**config.mk**
```make
export PLATFORM = asap7
export DESIGN_NAME = pic_inta_sequencer_flat
export DESIGN_NICKNAME = d
export VERILOG_FILES = /design/src/rtl/pic_inta_sequencer_if.sv /design/src/rtl/pic_inta_sequencer.sv /design/src/flat_wrapper.sv
export SDC_FILE = /design/constraint.sdc
export NUM_CORES = 1
export LEC_CHECK = 0
export BUFFER_PORTS_ARGS = -buffer_cell BUFx2_ASAP7_75t_R
export CAP_MARGIN = 20
export CORE_UTILIZATION = 44
export CORNER = WC
export DETAILED_ROUTE_END_ITERATION = 8
export GPL_ROUTABILITY_DRIVEN = 0
export PLACE_DENSITY = 0.66
export SLEW_MARGIN = 20
export SYNTH_ARGS = -nofsm -noshare
export SYNTH_HDL_FRONTEND = slang
export SYNTH_SLANG_ARGS = --single-unit
```
**constraint.sdc**
```tcl
# times in ps, capacitances in fF
create_clock -name clk -period 1230 [get_ports clk]
set_clock_uncertainty 5 [all_clocks]
set_input_delay 246 -clock clk [delete_from_list [all_inputs] [get_ports clk]]
set_output_delay 246 -clock clk [all_outputs]
set_load 1 [all_outputs]
```
**src/rtl/pic_inta_sequencer_if.sv**
```systemverilog
// Bus bundle for the PIC interrupt-acknowledge sequencer: request/EOI controls in,
// CPU-facing interrupt, vector and in-service status out.
interface pic_inta_sequencer_if;
    // inta_n is the CPU acknowledge strobe; the sequencer acts on its falling and rising
    // edges (REQ->ACK1 on fall, ACK1->WAIT2 on rise, WAIT2->ACK2 on fall, ACK2->IDLE on rise),
    // and data_out carries the vector only while data_oe is high.
    logic [7:0] irr_req;
    logic       inta_n;
    logic       eoi_cmd;
    logic       eoi_specific;
    logic [2:0] eoi_level;
    logic       eoi_rotate;
    logic       aeoi_en;
    logic       aeoi_rotate;
    logic [4:0] vector_base;
    logic       int_out;
    logic [7:0] irr_clr;
    logic [7:0] isr_cur;
    logic [7:0] data_out;
    logic       data_oe;
    logic [2:0] lowest_prio;
    logic [2:0] fsm_state;

    modport master (
        output irr_req, inta_n, eoi_cmd, eoi_specific, eoi_level, eoi_rotate,
               aeoi_en, aeoi_rotate, vector_base,
        input  int_out, irr_clr, isr_cur, data_out, data_oe, lowest_prio, fsm_state
    );

    modport slave (
        input  irr_req, inta_n, eoi_cmd, eoi_specific, eoi_level, eoi_rotate,
               aeoi_en, aeoi_rotate, vector_base,
        output int_out, irr_clr, isr_cur, data_out, data_oe, lowest_prio, fsm_state
    );
endinterface

```
**src/rtl/pic_inta_sequencer.sv**
```systemverilog
// 8259-style interrupt acknowledge sequencer: rotating-priority resolution, two-pulse
// INTA protocol, in-service register with normal/automatic EOI and priority rotation.
module pic_inta_sequencer (
    input  logic                  clk,
    input  logic                  rst_n,
    pic_inta_sequencer_if.slave   bus
);
    localparam logic [2:0] IDLE  = 3'd0;
    localparam logic [2:0] REQ   = 3'd1;
    localparam logic [2:0] ACK1  = 3'd2;
    localparam logic [2:0] WAIT2 = 3'd3;
    localparam logic [2:0] ACK2  = 3'd4;

    logic [2:0] state, state_n;
    logic       inta_q;
    logic [2:0] level, level_n;
    logic [7:0] isr_q, isr_n;
    logic [2:0] lp_q, lp_n;
    logic       int_q, int_n;
    logic [7:0] clr_q, clr_n;

    logic       fall, rise;
    logic [2:0] scan;
    logic       win_found, win_ok, win_valid, isr_found;
    logic [2:0] win_lvl, isr_lvl;
    logic [7:0] set_mask, aeoi_mask, eoi_mask;
    logic       aeoi_rot, eoi_rot;
    logic [2:0] eoi_rot_lvl;

    assign fall = inta_q & ~bus.inta_n;
    assign rise = ~inta_q & bus.inta_n;

    // Walk levels from highest to lowest priority; an in-service level met first blocks the winner.
    always_comb begin
        scan      = 3'd0;
        win_found = 1'b0;
        win_ok    = 1'b0;
        win_lvl   = 3'd7;
        isr_found = 1'b0;
        isr_lvl   = 3'd7;
        for (int i = 0; i < 8; i++) begin
            scan = lp_q + 3'(i + 1);
            if (!isr_found && isr_q[scan]) begin
                isr_found = 1'b1;
                isr_lvl   = scan;
            end
            if (!win_found && bus.irr_req[scan]) begin
                win_found = 1'b1;
                win_lvl   = scan;
                win_ok    = !isr_found;
            end
        end
        win_valid = win_found && win_ok;
    end

    always_comb begin
        state_n   = state;
        level_n   = level;
        int_n     = int_q;
        clr_n     = 8'h00;
        set_mask  = 8'h00;
        aeoi_mask = 8'h00;
        aeoi_rot  = 1'b0;
        case (state)
            IDLE: if (win_valid) begin
                state_n = REQ;
                int_n   = 1'b1;
            end
            REQ: if (fall) begin
                state_n = ACK1;
                int_n   = 1'b0;
                if (win_valid) begin
                    level_n  = win_lvl;
                    set_mask = 8'b1 << win_lvl;
                    clr_n    = 8'b1 << win_lvl;
                end else begin
                    level_n  = 3'd7;
                end
            end else if (!win_valid) begin
                state_n = IDLE;
                int_n   = 1'b0;
            end
            ACK1:  if (rise) state_n = WAIT2;
            WAIT2: if (fall) state_n = ACK2;
            ACK2: if (rise) begin
                state_n = IDLE;
                if (bus.aeoi_en) begin
                    aeoi_mask = 8'b1 << level;
                    aeoi_rot  = bus.aeoi_rotate;
                end
            end
            default: state_n = IDLE;
        endcase
    end

    // Non-specific EOI targets the highest-priority in-service level; EOI rotation overrides AEOI rotation.
    always_comb begin
        eoi_mask    = 8'h00;
        eoi_rot     = 1'b0;
        eoi_rot_lvl = bus.eoi_level;
        if (bus.eoi_cmd) begin
            if (bus.eoi_specific) begin
                eoi_mask = 8'b1 << bus.eoi_level;
                eoi_rot  = bus.eoi_rotate;
            end else if (isr_found) begin
                eoi_mask    = 8'b1 << isr_lvl;
                eoi_rot     = bus.eoi_rotate;
                eoi_rot_lvl = isr_lvl;
            end
        end
        isr_n = (isr_q | set_mask) & ~(eoi_mask | aeoi_mask);
        lp_n  = eoi_rot ? eoi_rot_lvl : (aeoi_rot ? level : lp_q);
    end

    always_ff @(posedge clk or negedge rst_n) begin
        if (!rst_n) begin
            state  <= IDLE;
            inta_q <= 1'b1;
            level  <= 3'd7;
            isr_q  <= 8'h00;
            lp_q   <= 3'd7;
            int_q  <= 1'b0;
            clr_q  <= 8'h00;
        end else begin
            state  <= state_n;
            inta_q <= bus.inta_n;
            level  <= level_n;
            isr_q  <= isr_n;
            lp_q   <= lp_n;
            int_q  <= int_n;
            clr_q  <= clr_n;
        end
    end

    assign bus.int_out     = int_q;
    assign bus.irr_clr     = clr_q;
    assign bus.isr_cur     = isr_q;
    assign bus.lowest_prio = lp_q;
    assign bus.data_oe     = (state == ACK2);
    assign bus.data_out    = (state == ACK2) ? {bus.vector_base, level} : 8'h00;
    assign bus.fsm_state   = state;
endmodule

```
**src/flat_wrapper.sv**
```systemverilog
// flat-port wrapper written by rule: the top's interface ports become plain ports
module pic_inta_sequencer_flat 
  (clk, rst_n, bus_irr_req, bus_inta_n, bus_eoi_cmd, bus_eoi_specific, bus_eoi_level, bus_eoi_rotate, bus_aeoi_en, bus_aeoi_rotate, bus_vector_base, bus_int_out, bus_irr_clr, bus_isr_cur, bus_data_out, bus_data_oe, bus_lowest_prio, bus_fsm_state);
  pic_inta_sequencer_if bus_i ();
  input  logic clk;
  input  logic rst_n;
  input wire logic [$bits(bus_i.irr_req)-1:0] bus_irr_req;
  input wire logic [$bits(bus_i.inta_n)-1:0] bus_inta_n;
  input wire logic [$bits(bus_i.eoi_cmd)-1:0] bus_eoi_cmd;
  input wire logic [$bits(bus_i.eoi_specific)-1:0] bus_eoi_specific;
  input wire logic [$bits(bus_i.eoi_level)-1:0] bus_eoi_level;
  input wire logic [$bits(bus_i.eoi_rotate)-1:0] bus_eoi_rotate;
  input wire logic [$bits(bus_i.aeoi_en)-1:0] bus_aeoi_en;
  input wire logic [$bits(bus_i.aeoi_rotate)-1:0] bus_aeoi_rotate;
  input wire logic [$bits(bus_i.vector_base)-1:0] bus_vector_base;
  output wire logic [$bits(bus_i.int_out)-1:0] bus_int_out;
  output wire logic [$bits(bus_i.irr_clr)-1:0] bus_irr_clr;
  output wire logic [$bits(bus_i.isr_cur)-1:0] bus_isr_cur;
  output wire logic [$bits(bus_i.data_out)-1:0] bus_data_out;
  output wire logic [$bits(bus_i.data_oe)-1:0] bus_data_oe;
  output wire logic [$bits(bus_i.lowest_prio)-1:0] bus_lowest_prio;
  output wire logic [$bits(bus_i.fsm_state)-1:0] bus_fsm_state;
  assign bus_i.irr_req = bus_irr_req;
  assign bus_i.inta_n = bus_inta_n;
  assign bus_i.eoi_cmd = bus_eoi_cmd;
  assign bus_i.eoi_specific = bus_eoi_specific;
  assign bus_i.eoi_level = bus_eoi_level;
  assign bus_i.eoi_rotate = bus_eoi_rotate;
  assign bus_i.aeoi_en = bus_aeoi_en;
  assign bus_i.aeoi_rotate = bus_aeoi_rotate;
  assign bus_i.vector_base = bus_vector_base;
  assign bus_int_out = bus_i.int_out;
  assign bus_irr_clr = bus_i.irr_clr;
  assign bus_isr_cur = bus_i.isr_cur;
  assign bus_data_out = bus_i.data_out;
  assign bus_data_oe = bus_i.data_oe;
  assign bus_lowest_prio = bus_i.lowest_prio;
  assign bus_fsm_state = bus_i.fsm_state;
  pic_inta_sequencer u_core (.clk(clk), .rst_n(rst_n), .bus(bus_i));
endmodule
```
==> results of run 1 <==
-- logic make-up (layout without fill, tap and decap cells) --
kind of cell	Yosys count	in the layout
AO/OA/AOI/OAI	127	127
XOR/XNOR	8	8
buffers and inverters	67	109
flip-flops	27	27
other	1	27
AND/OR/NAND/NOR	182	182
-- placed cells by master, fill, tap and decap left out, types with 8 or more instances in the layout --
cell	instances
AO21x1	19
OR2x2	18
OA211x2	32
TIEHIx1	27
AND2x2	27
AND5x1	8
BUFx2	58
OA21x2	23
INVx1	46
AND4x1	8
AO32x1	13
NAND2x1	39
AND3x1	19
NOR2x1	21
DFFASRHQNx1	27
OR3x1	30
-- layout make-up --
type                    instances  area share (%)
clock buffers                   3           0.407
tie cells                      27            2.20
clock inverters                 1           0.163
inverters                      47            3.85
repair buffers                 58            8.11
multi-input cells             317            62.1
flip-flops and latches         27            19.0
well taps                      76            4.12
-- worst max-delay path: cells and delay by family, from the launching register on --
family,cells,cell delay [ps]
AO/OA/AOI/OAI,4,210
buffers and inverters,2,155
flip-flops,1,147
AND/OR/NAND/NOR,5,334
-- stage by stage --
stage	worst slack, ps	hold slack [ps]
2_1_floorplan	441	88.1
6_report	345	97.1
5_1_grt	328	102
3_3_place_gp	305	100
4_1_cts	277	98.2
3_5_place_dp	288	101
-- routing by layer --
layer | wire length (um) | track usage [%]
M2 | 473 | 24.3
M5 | 34 | 1.65
M7 | 0 | 0
M3 | 548 | 17.3
M6 | 0 | 0
M4 | 162 | 2.72
-- state kept, by name, summed over array words and instances, names as in the netlist --
name / flops
u_core.bus.irr_clr: 8
u_core.bus.isr_cur: 8
u_core.bus.fsm_state: 3
u_core.bus.lowest_prio: 3
u_core.level: 3
u_core.bus.int_out: 1
u_core.inta_q: 1
-- how the worst min path moves through the flow --
stage	from	to	slack, ps
2_1_floorplan	u_core.level[2]	u_core.level[2]	88
3_3_place_gp	u_core.bus.isr_cur[7]	u_core.bus.isr_cur[7]	100
3_5_place_dp	u_core.level[2]	u_core.level[2]	101
4_1_cts	u_core.bus.isr_cur[7]	u_core.bus.isr_cur[7]	98
5_1_grt	u_core.bus.isr_cur[5]	u_core.bus.isr_cur[5]	102
6_report	u_core.bus.isr_cur[7]	u_core.bus.isr_cur[7]	97
==> impl_metrics.json, run 1 <==
{
  "die_y_um": 12.5,
  "synth_comb_area_leader": "simple AND/OR/NAND/NOR gates",
  "htreeDepth": 1,
  "endpoint_kind": "register",
  "cts_max_path_buffers": 2,
  "ant_nets": 0,
  "placedCellCount": 550,
  "maxSlewHeadroom_pct": 36.2,
  "dp_hpwl_um": 994,
  "multi_input_area_um2": 33.4,
  "cp_cell_sequence": "BUFx4f, INVx1, OA211x2, OR3x1, AND4x1, AND5x1, AO31x2, AO221x2, AND3x1, AND3x4, OA211x2",
  "cts_tree": "built",
  "drtIter0Drc": 147,
  "yosysWarnings": 1,
  "setup_viol": 0,
  "drive_gt1_share_pct": 37.1,
  "route.detailed.drc": 0,
  "fillers": 592,
  "holdCritPathClass": "reg -> reg",
  "hold_violations": 0,
  "die_w_um": 12.5,
  "placed_area_um2": 53.3,
  "syn_inst": 412,
  "reg2reg_slack_ps": 345,
  "rsz0062_at_grt": "false",
  "clk_latency_ps": 78,
  "clock-root-buffer": "BUFx2",
  "synth_area_leaders": "DFFASRHQNx1, OA211x2, NAND2x1",
  "viasPerCell": 7.76,
  "worst_path_max_delay_cell": "DFFASRHQNx1",
  "initial_utilization_pct": 45.2,
  "start_kind": "register",
  "critPathCapture": "u_core.bus.isr_cur[1]",
  "dr.pass1.iters": 5,
  "clock-sinks": 27,
  "utilization_pct": 50.3,
  "grt_pass1_vias": 3705,
  "grtUsageTotal_pct": 9.41,
  "criticalPathCategory": "reg -> reg",
  "core_um2": 107,
  "yosys_most_used_dff": "DFFASRHQNx1",
  "syn_to_final_growth_pct": 11.3,
  "final_nets": 505,
  "yosysTopAreaCellShare_pct": 21.2,
  "synth_common_cells": "INVx1, NAND2x1, OA211x2",
  "vias": 4312,
  "synthArstFlopShare_pct": 100,
  "clkSlewWorstSetupHoldPaths_ps": 74,
  "grt_max_degree": 62,
  "wl_per_cell_um": 2.19,
  "maxCapViolations": 0,
  "layout_min_cycle_time_ps": 885,
  "dieArea_um2": 156,
  "netlist-cell-type-count": 40,
  "critPathLaunch": "u_core.bus.lowest_prio[0]",
  "ys_seq_area_share_pct": 21.2,
  "core.rowCount": 38,
  "synthAdderAreaFrac_pct": 0,
  "num_io_pins": 56,
  "rr_endpoint": "u_core.bus.isr_cur[1]",
  "fin_cells": 556,
  "cts_hold_buf": 0,
  "diodes": 0,
  "critPathArrivalTime_ps": 933,
  "cp_max_fo": 20,
  "path_common_cell": "OA211x2",
  "post-cts-setup-buffers": 0,
  "period_share_pct": 72.0,
  "io_buffers": 55,
  "numCtsBuffers": 3,
  "ctsResizeCount": 0,
  "register_area_um2": 10.2,
  "synth_compound_area_share_pct": 31.8,
  "r2r-start": "u_core.bus.lowest_prio[0]",
  "finalMaxSlewViolations": 0,
  "yosys.area_share.simple_pct": 34.7,
  "max_freq_mhz": 1130,
  "crit_required_ps": 1278,
  "whs_path_depth": 1,
  "ys_ff_latch": 27,
  "synth.avg_cell_area_um2": 0.117,
  "syn_area_um2": 48.3,
  "worst-r2r-cell-count": 11,
  "synth_xor_area_share_pct": 2.66,
  "wirelength_um": 1220,
  "status": "complete, no violations",
  "setup_tns_ps": 0,
  "yosysMostFrequentCell": "INVx1",
  "grt_pass1_wl_um": 1870,
  "post-route-cell-area_um2": 53.8,
  "grt.overflow.total": 0,
  "cpPeakStageDelay_ps": 147,
  "worst_slew_pin_slew_ps": 204,
  "yosysTopAreaCell": "DFFASRHQNx1"
}
Power of run 1 is not shown: default switching activity piles up to over one toggle a cycle in this logic, so the estimate is an artifact.
==> run 2: changes to the inputs <==
--- a/config.mk
+++ b/config.mk
@@ -5,13 +5,14 @@
 export SDC_FILE = /design/constraint.sdc
 export NUM_CORES = 1
 export LEC_CHECK = 0
+export ABC_AREA = 1
 export BUFFER_PORTS_ARGS = -buffer_cell BUFx2_ASAP7_75t_R
 export CAP_MARGIN = 20
 export CORE_UTILIZATION = 44
 export CORNER = WC
 export DETAILED_ROUTE_END_ITERATION = 8
 export GPL_ROUTABILITY_DRIVEN = 0
-export PLACE_DENSITY = 0.66
+export PLACE_DENSITY = 0.67
 export SLEW_MARGIN = 20
 export SYNTH_ARGS = -nofsm -noshare
 export SYNTH_HDL_FRONTEND = slang
==> constraint.sdc (replaced) <==
# times in ps, capacitances in fF
create_clock -name clk -period 810 [get_ports clk]
set_clock_uncertainty 5 [all_clocks]
set_input_delay 162 -clock clk [delete_from_list [all_inputs] [get_ports clk]]
set_output_delay 162 -clock clk [all_outputs]
set_load 1 [all_outputs]
==> impl_metrics.json, run 2 <==
{
  "setup_viol": 0,
  "critPathCapture": "u_core.bus.fsm_state[0]",
  "fin_cells": 729,
  "cts_tree": "built",
  "synth_common_cells": "NOR2x1, OAI21x1, NAND2x1",
  "yosys_most_used_dff": "DFFASRHQNx1",
  "rsz0062_at_grt": "false",
  "vias": 4803,
  "yosysMostFrequentCell": "NOR2x1",
  "criticalPathCategory": "reg -> reg",
  "syn_to_final_growth_pct": 16.6,
  "synthArstFlopShare_pct": 100,
  "period_share_pct": 95.9,
  "synth.avg_cell_area_um2": 0.113,
  "syn_inst": 535,
  "rr_endpoint": "u_core.bus.fsm_state[0]",
  "dp_hpwl_um": 1160,
  "grt_pass1_vias": 4581,
  "reg2reg_slack_ps": 33,
  "yosysTopAreaCellShare_pct": 17.0,
  "numCtsBuffers": 3,
  "drive_gt1_share_pct": 26.7,
  "grt_max_degree": 28,
  "layout_commonest_cell": "NOR2x1",
  "r2r-start": "u_core.bus.lowest_prio[0]",
  "holdCritPathClass": "in -> reg",
  "mostFrequentLayoutCells": "NOR2x1, BUFx2, OAI21x1",
  "num_io_pins": 56,
  "core.rowCount": 43,
  "critPathLaunch": "u_core.bus.lowest_prio[0]",
  "crit_required_ps": 858,
  "ys_ff_latch": 27,
  "yosysWarnings": 1,
  "hold_violations": 0,
  "core_um2": 135,
  "synth_area_leaders": "DFFASRHQNx1, OAI21x1, NOR2x1",
  "ys_seq_area_share_pct": 17.0,
  "finalMaxSlewViolations": 0,
  "drtIter0Drc": 63,
  "wl_per_cell_um": 1.84,
  "initial_utilization_pct": 44.5,
  "clock-root-buffer": "BUFx4",
  "clkSlewWorstSetupHoldPaths_ps": 41,
  "placed_area_um2": 68.3,
  "diodes": 0,
  "cts_max_path_buffers": 2,
  "grt.overflow.total": 0,
  "hold_slack_ps": 79.6,
  "max_freq_mhz": 1290,
  "start_kind": "register",
  "fillers": 748,
  "clock-sinks": 27,
  "dr.pass1.iters": 3,
  "dieArea_um2": 188,
  "critPathArrivalTime_ps": 825,
  "post-route-cell-area_um2": 70.3,
  "clk_latency_ps": 79,
  "grtUsageTotal_pct": 8.53,
  "layout_min_cycle_time_ps": 777,
  "maxCapViolations": 0,
  "viasPerCell": 6.59,
  "final_nets": 668,
  "syn_area_um2": 60.3,
  "cp_max_fo": 13,
  "route.detailed.drc": 0,
  "worst_slew_pin_slew_ps": 200,
  "die_w_um": 13.7,
  "wirelength_um": 1340,
  "yosysTopAreaCell": "DFFASRHQNx1",
  "maxSlewHeadroom_pct": 37.6,
  "die_y_um": 13.7,
  "htreeDepth": 1,
  "ant_nets": 0,
  "status": "complete, no violations",
  "grt_pass1_wl_um": 2160,
  "worst-r2r-cell-count": 19,
  "placedCellCount": 711,
  "io_buffers": 55,
  "endpoint_kind": "register",
  "netlist-cell-type-count": 33
}
run 2: cell count changes in the layout (fill, tap and decap cells not counted), moves of 12 or more:
| cell | previous run | this run |
|---|---|---|
| NAND2x1 | 39 | 73 |
| AOI21x1 | 7 | 51 |
| NAND3x1 | 1 | 13 |
| OR2x2 | 18 | 2 |
| INVx1 | 46 | 64 |
| OA21x2 | 23 | 9 |
| AO32x1 | 13 | 0 |
| OA211x2 | 32 | 1 |
| OAI21x1 | 6 | 74 |
| NOR2x1 | 21 | 84 |
| OR3x1 | 30 | 11 |
| BUFx2 | 58 | 81 |
run 2: per-layer routing:
| layer | GRT usage, % | vias up | wire length, um |
|---|---|---|---|
| M1 | - | 1929 | - |
| M2 | 19.2 | 2607 | 503 |
| M3 | 18.6 | 240 | 693 |
| M4 | 1.66 | 27 | 113 |
| M5 | 1.54 | 0 | 31 |
| M6 | 0 | 0 | 0 |
| M7 | 0 | - | 0 |
run 2: logic make-up after synthesis:
family / Yosys count / share of synthesized area [%]
XOR/XNOR: 6 / 1.60
buffers and inverters: 86 / 8.11
AND/OR/NAND/NOR: 263 / 44.2
flip-flops: 27 / 17.0
other: 1 / 0.0726
AO/OA/AOI/OAI: 152 / 29.0
run 2: cell type report:
cell class / instances / area (um^2) / share of cell area (%)
flip-flops and latches: 27 / 10.2 / 14.6
tie cells: 27 / 1.18 / 1.68
well taps: 86 / 2.51 / 3.57
multi-input cells: 422 / 45.3 / 64.5
inverters: 71 / 3.31 / 4.71
clock buffers: 4 / 0.510 / 0.726
repair buffers: 92 / 7.19 / 10.2
run 2: worst min-delay path by stage:
stage	startpoint	to	slack, ps	depth (start not counted)
finish	bus_inta_n	u_core.inta_q	80	1
global route	bus_inta_n	u_core.inta_q	79	1
CTS	bus_inta_n	u_core.inta_q	80	1
detailed placement	u_core.bus.int_out	u_core.bus.int_out	92	3
global placement	u_core.bus.int_out	u_core.bus.int_out	93	3
floorplan	u_core.level[2]	u_core.level[2]	89	1
run 2: timing repair:
item | CTS | global route
hold buffers | 0 | 0
resized for setup | 1 | 10
setup endpoints to repair | 19 | 25
endpoints found under the hold margin | 0 | 0
gates cloned | 0 | 1
pin swaps | 0 | 5
setup buffers | 1 | 12
run 2: stage by stage:
stage	util, %	TNS, ps	worst slack [ps]
floorplan	-	0	71.4
global placement	50.4	0	3.84
detailed placement	50.4	-44.9	-5.78
CTS	50.9	0	3.34
global route	51.9	0	2.82
finish	51.9	0	33.0
run 2: worst max-delay path, stage by stage, from the launching register on:
cell         delay, ps
DFFASRHQNx1         99
BUFx3               53
BUFx4f              53
NOR2x1              44
NOR2x1              41
NOR2x1              23
OAI21x1             28
NAND2x2             30
NOR2x1              29
NAND3x2             40
NOR2x2              43
NAND2x2             33
NOR2x1              23
NOR2x1              23
NAND2x1             31
NOR2x1              30
INVx1               21
OAI21x1             47
OAI21x1             27
NAND2x1             23
Power of run 2 is left out for the same reason.
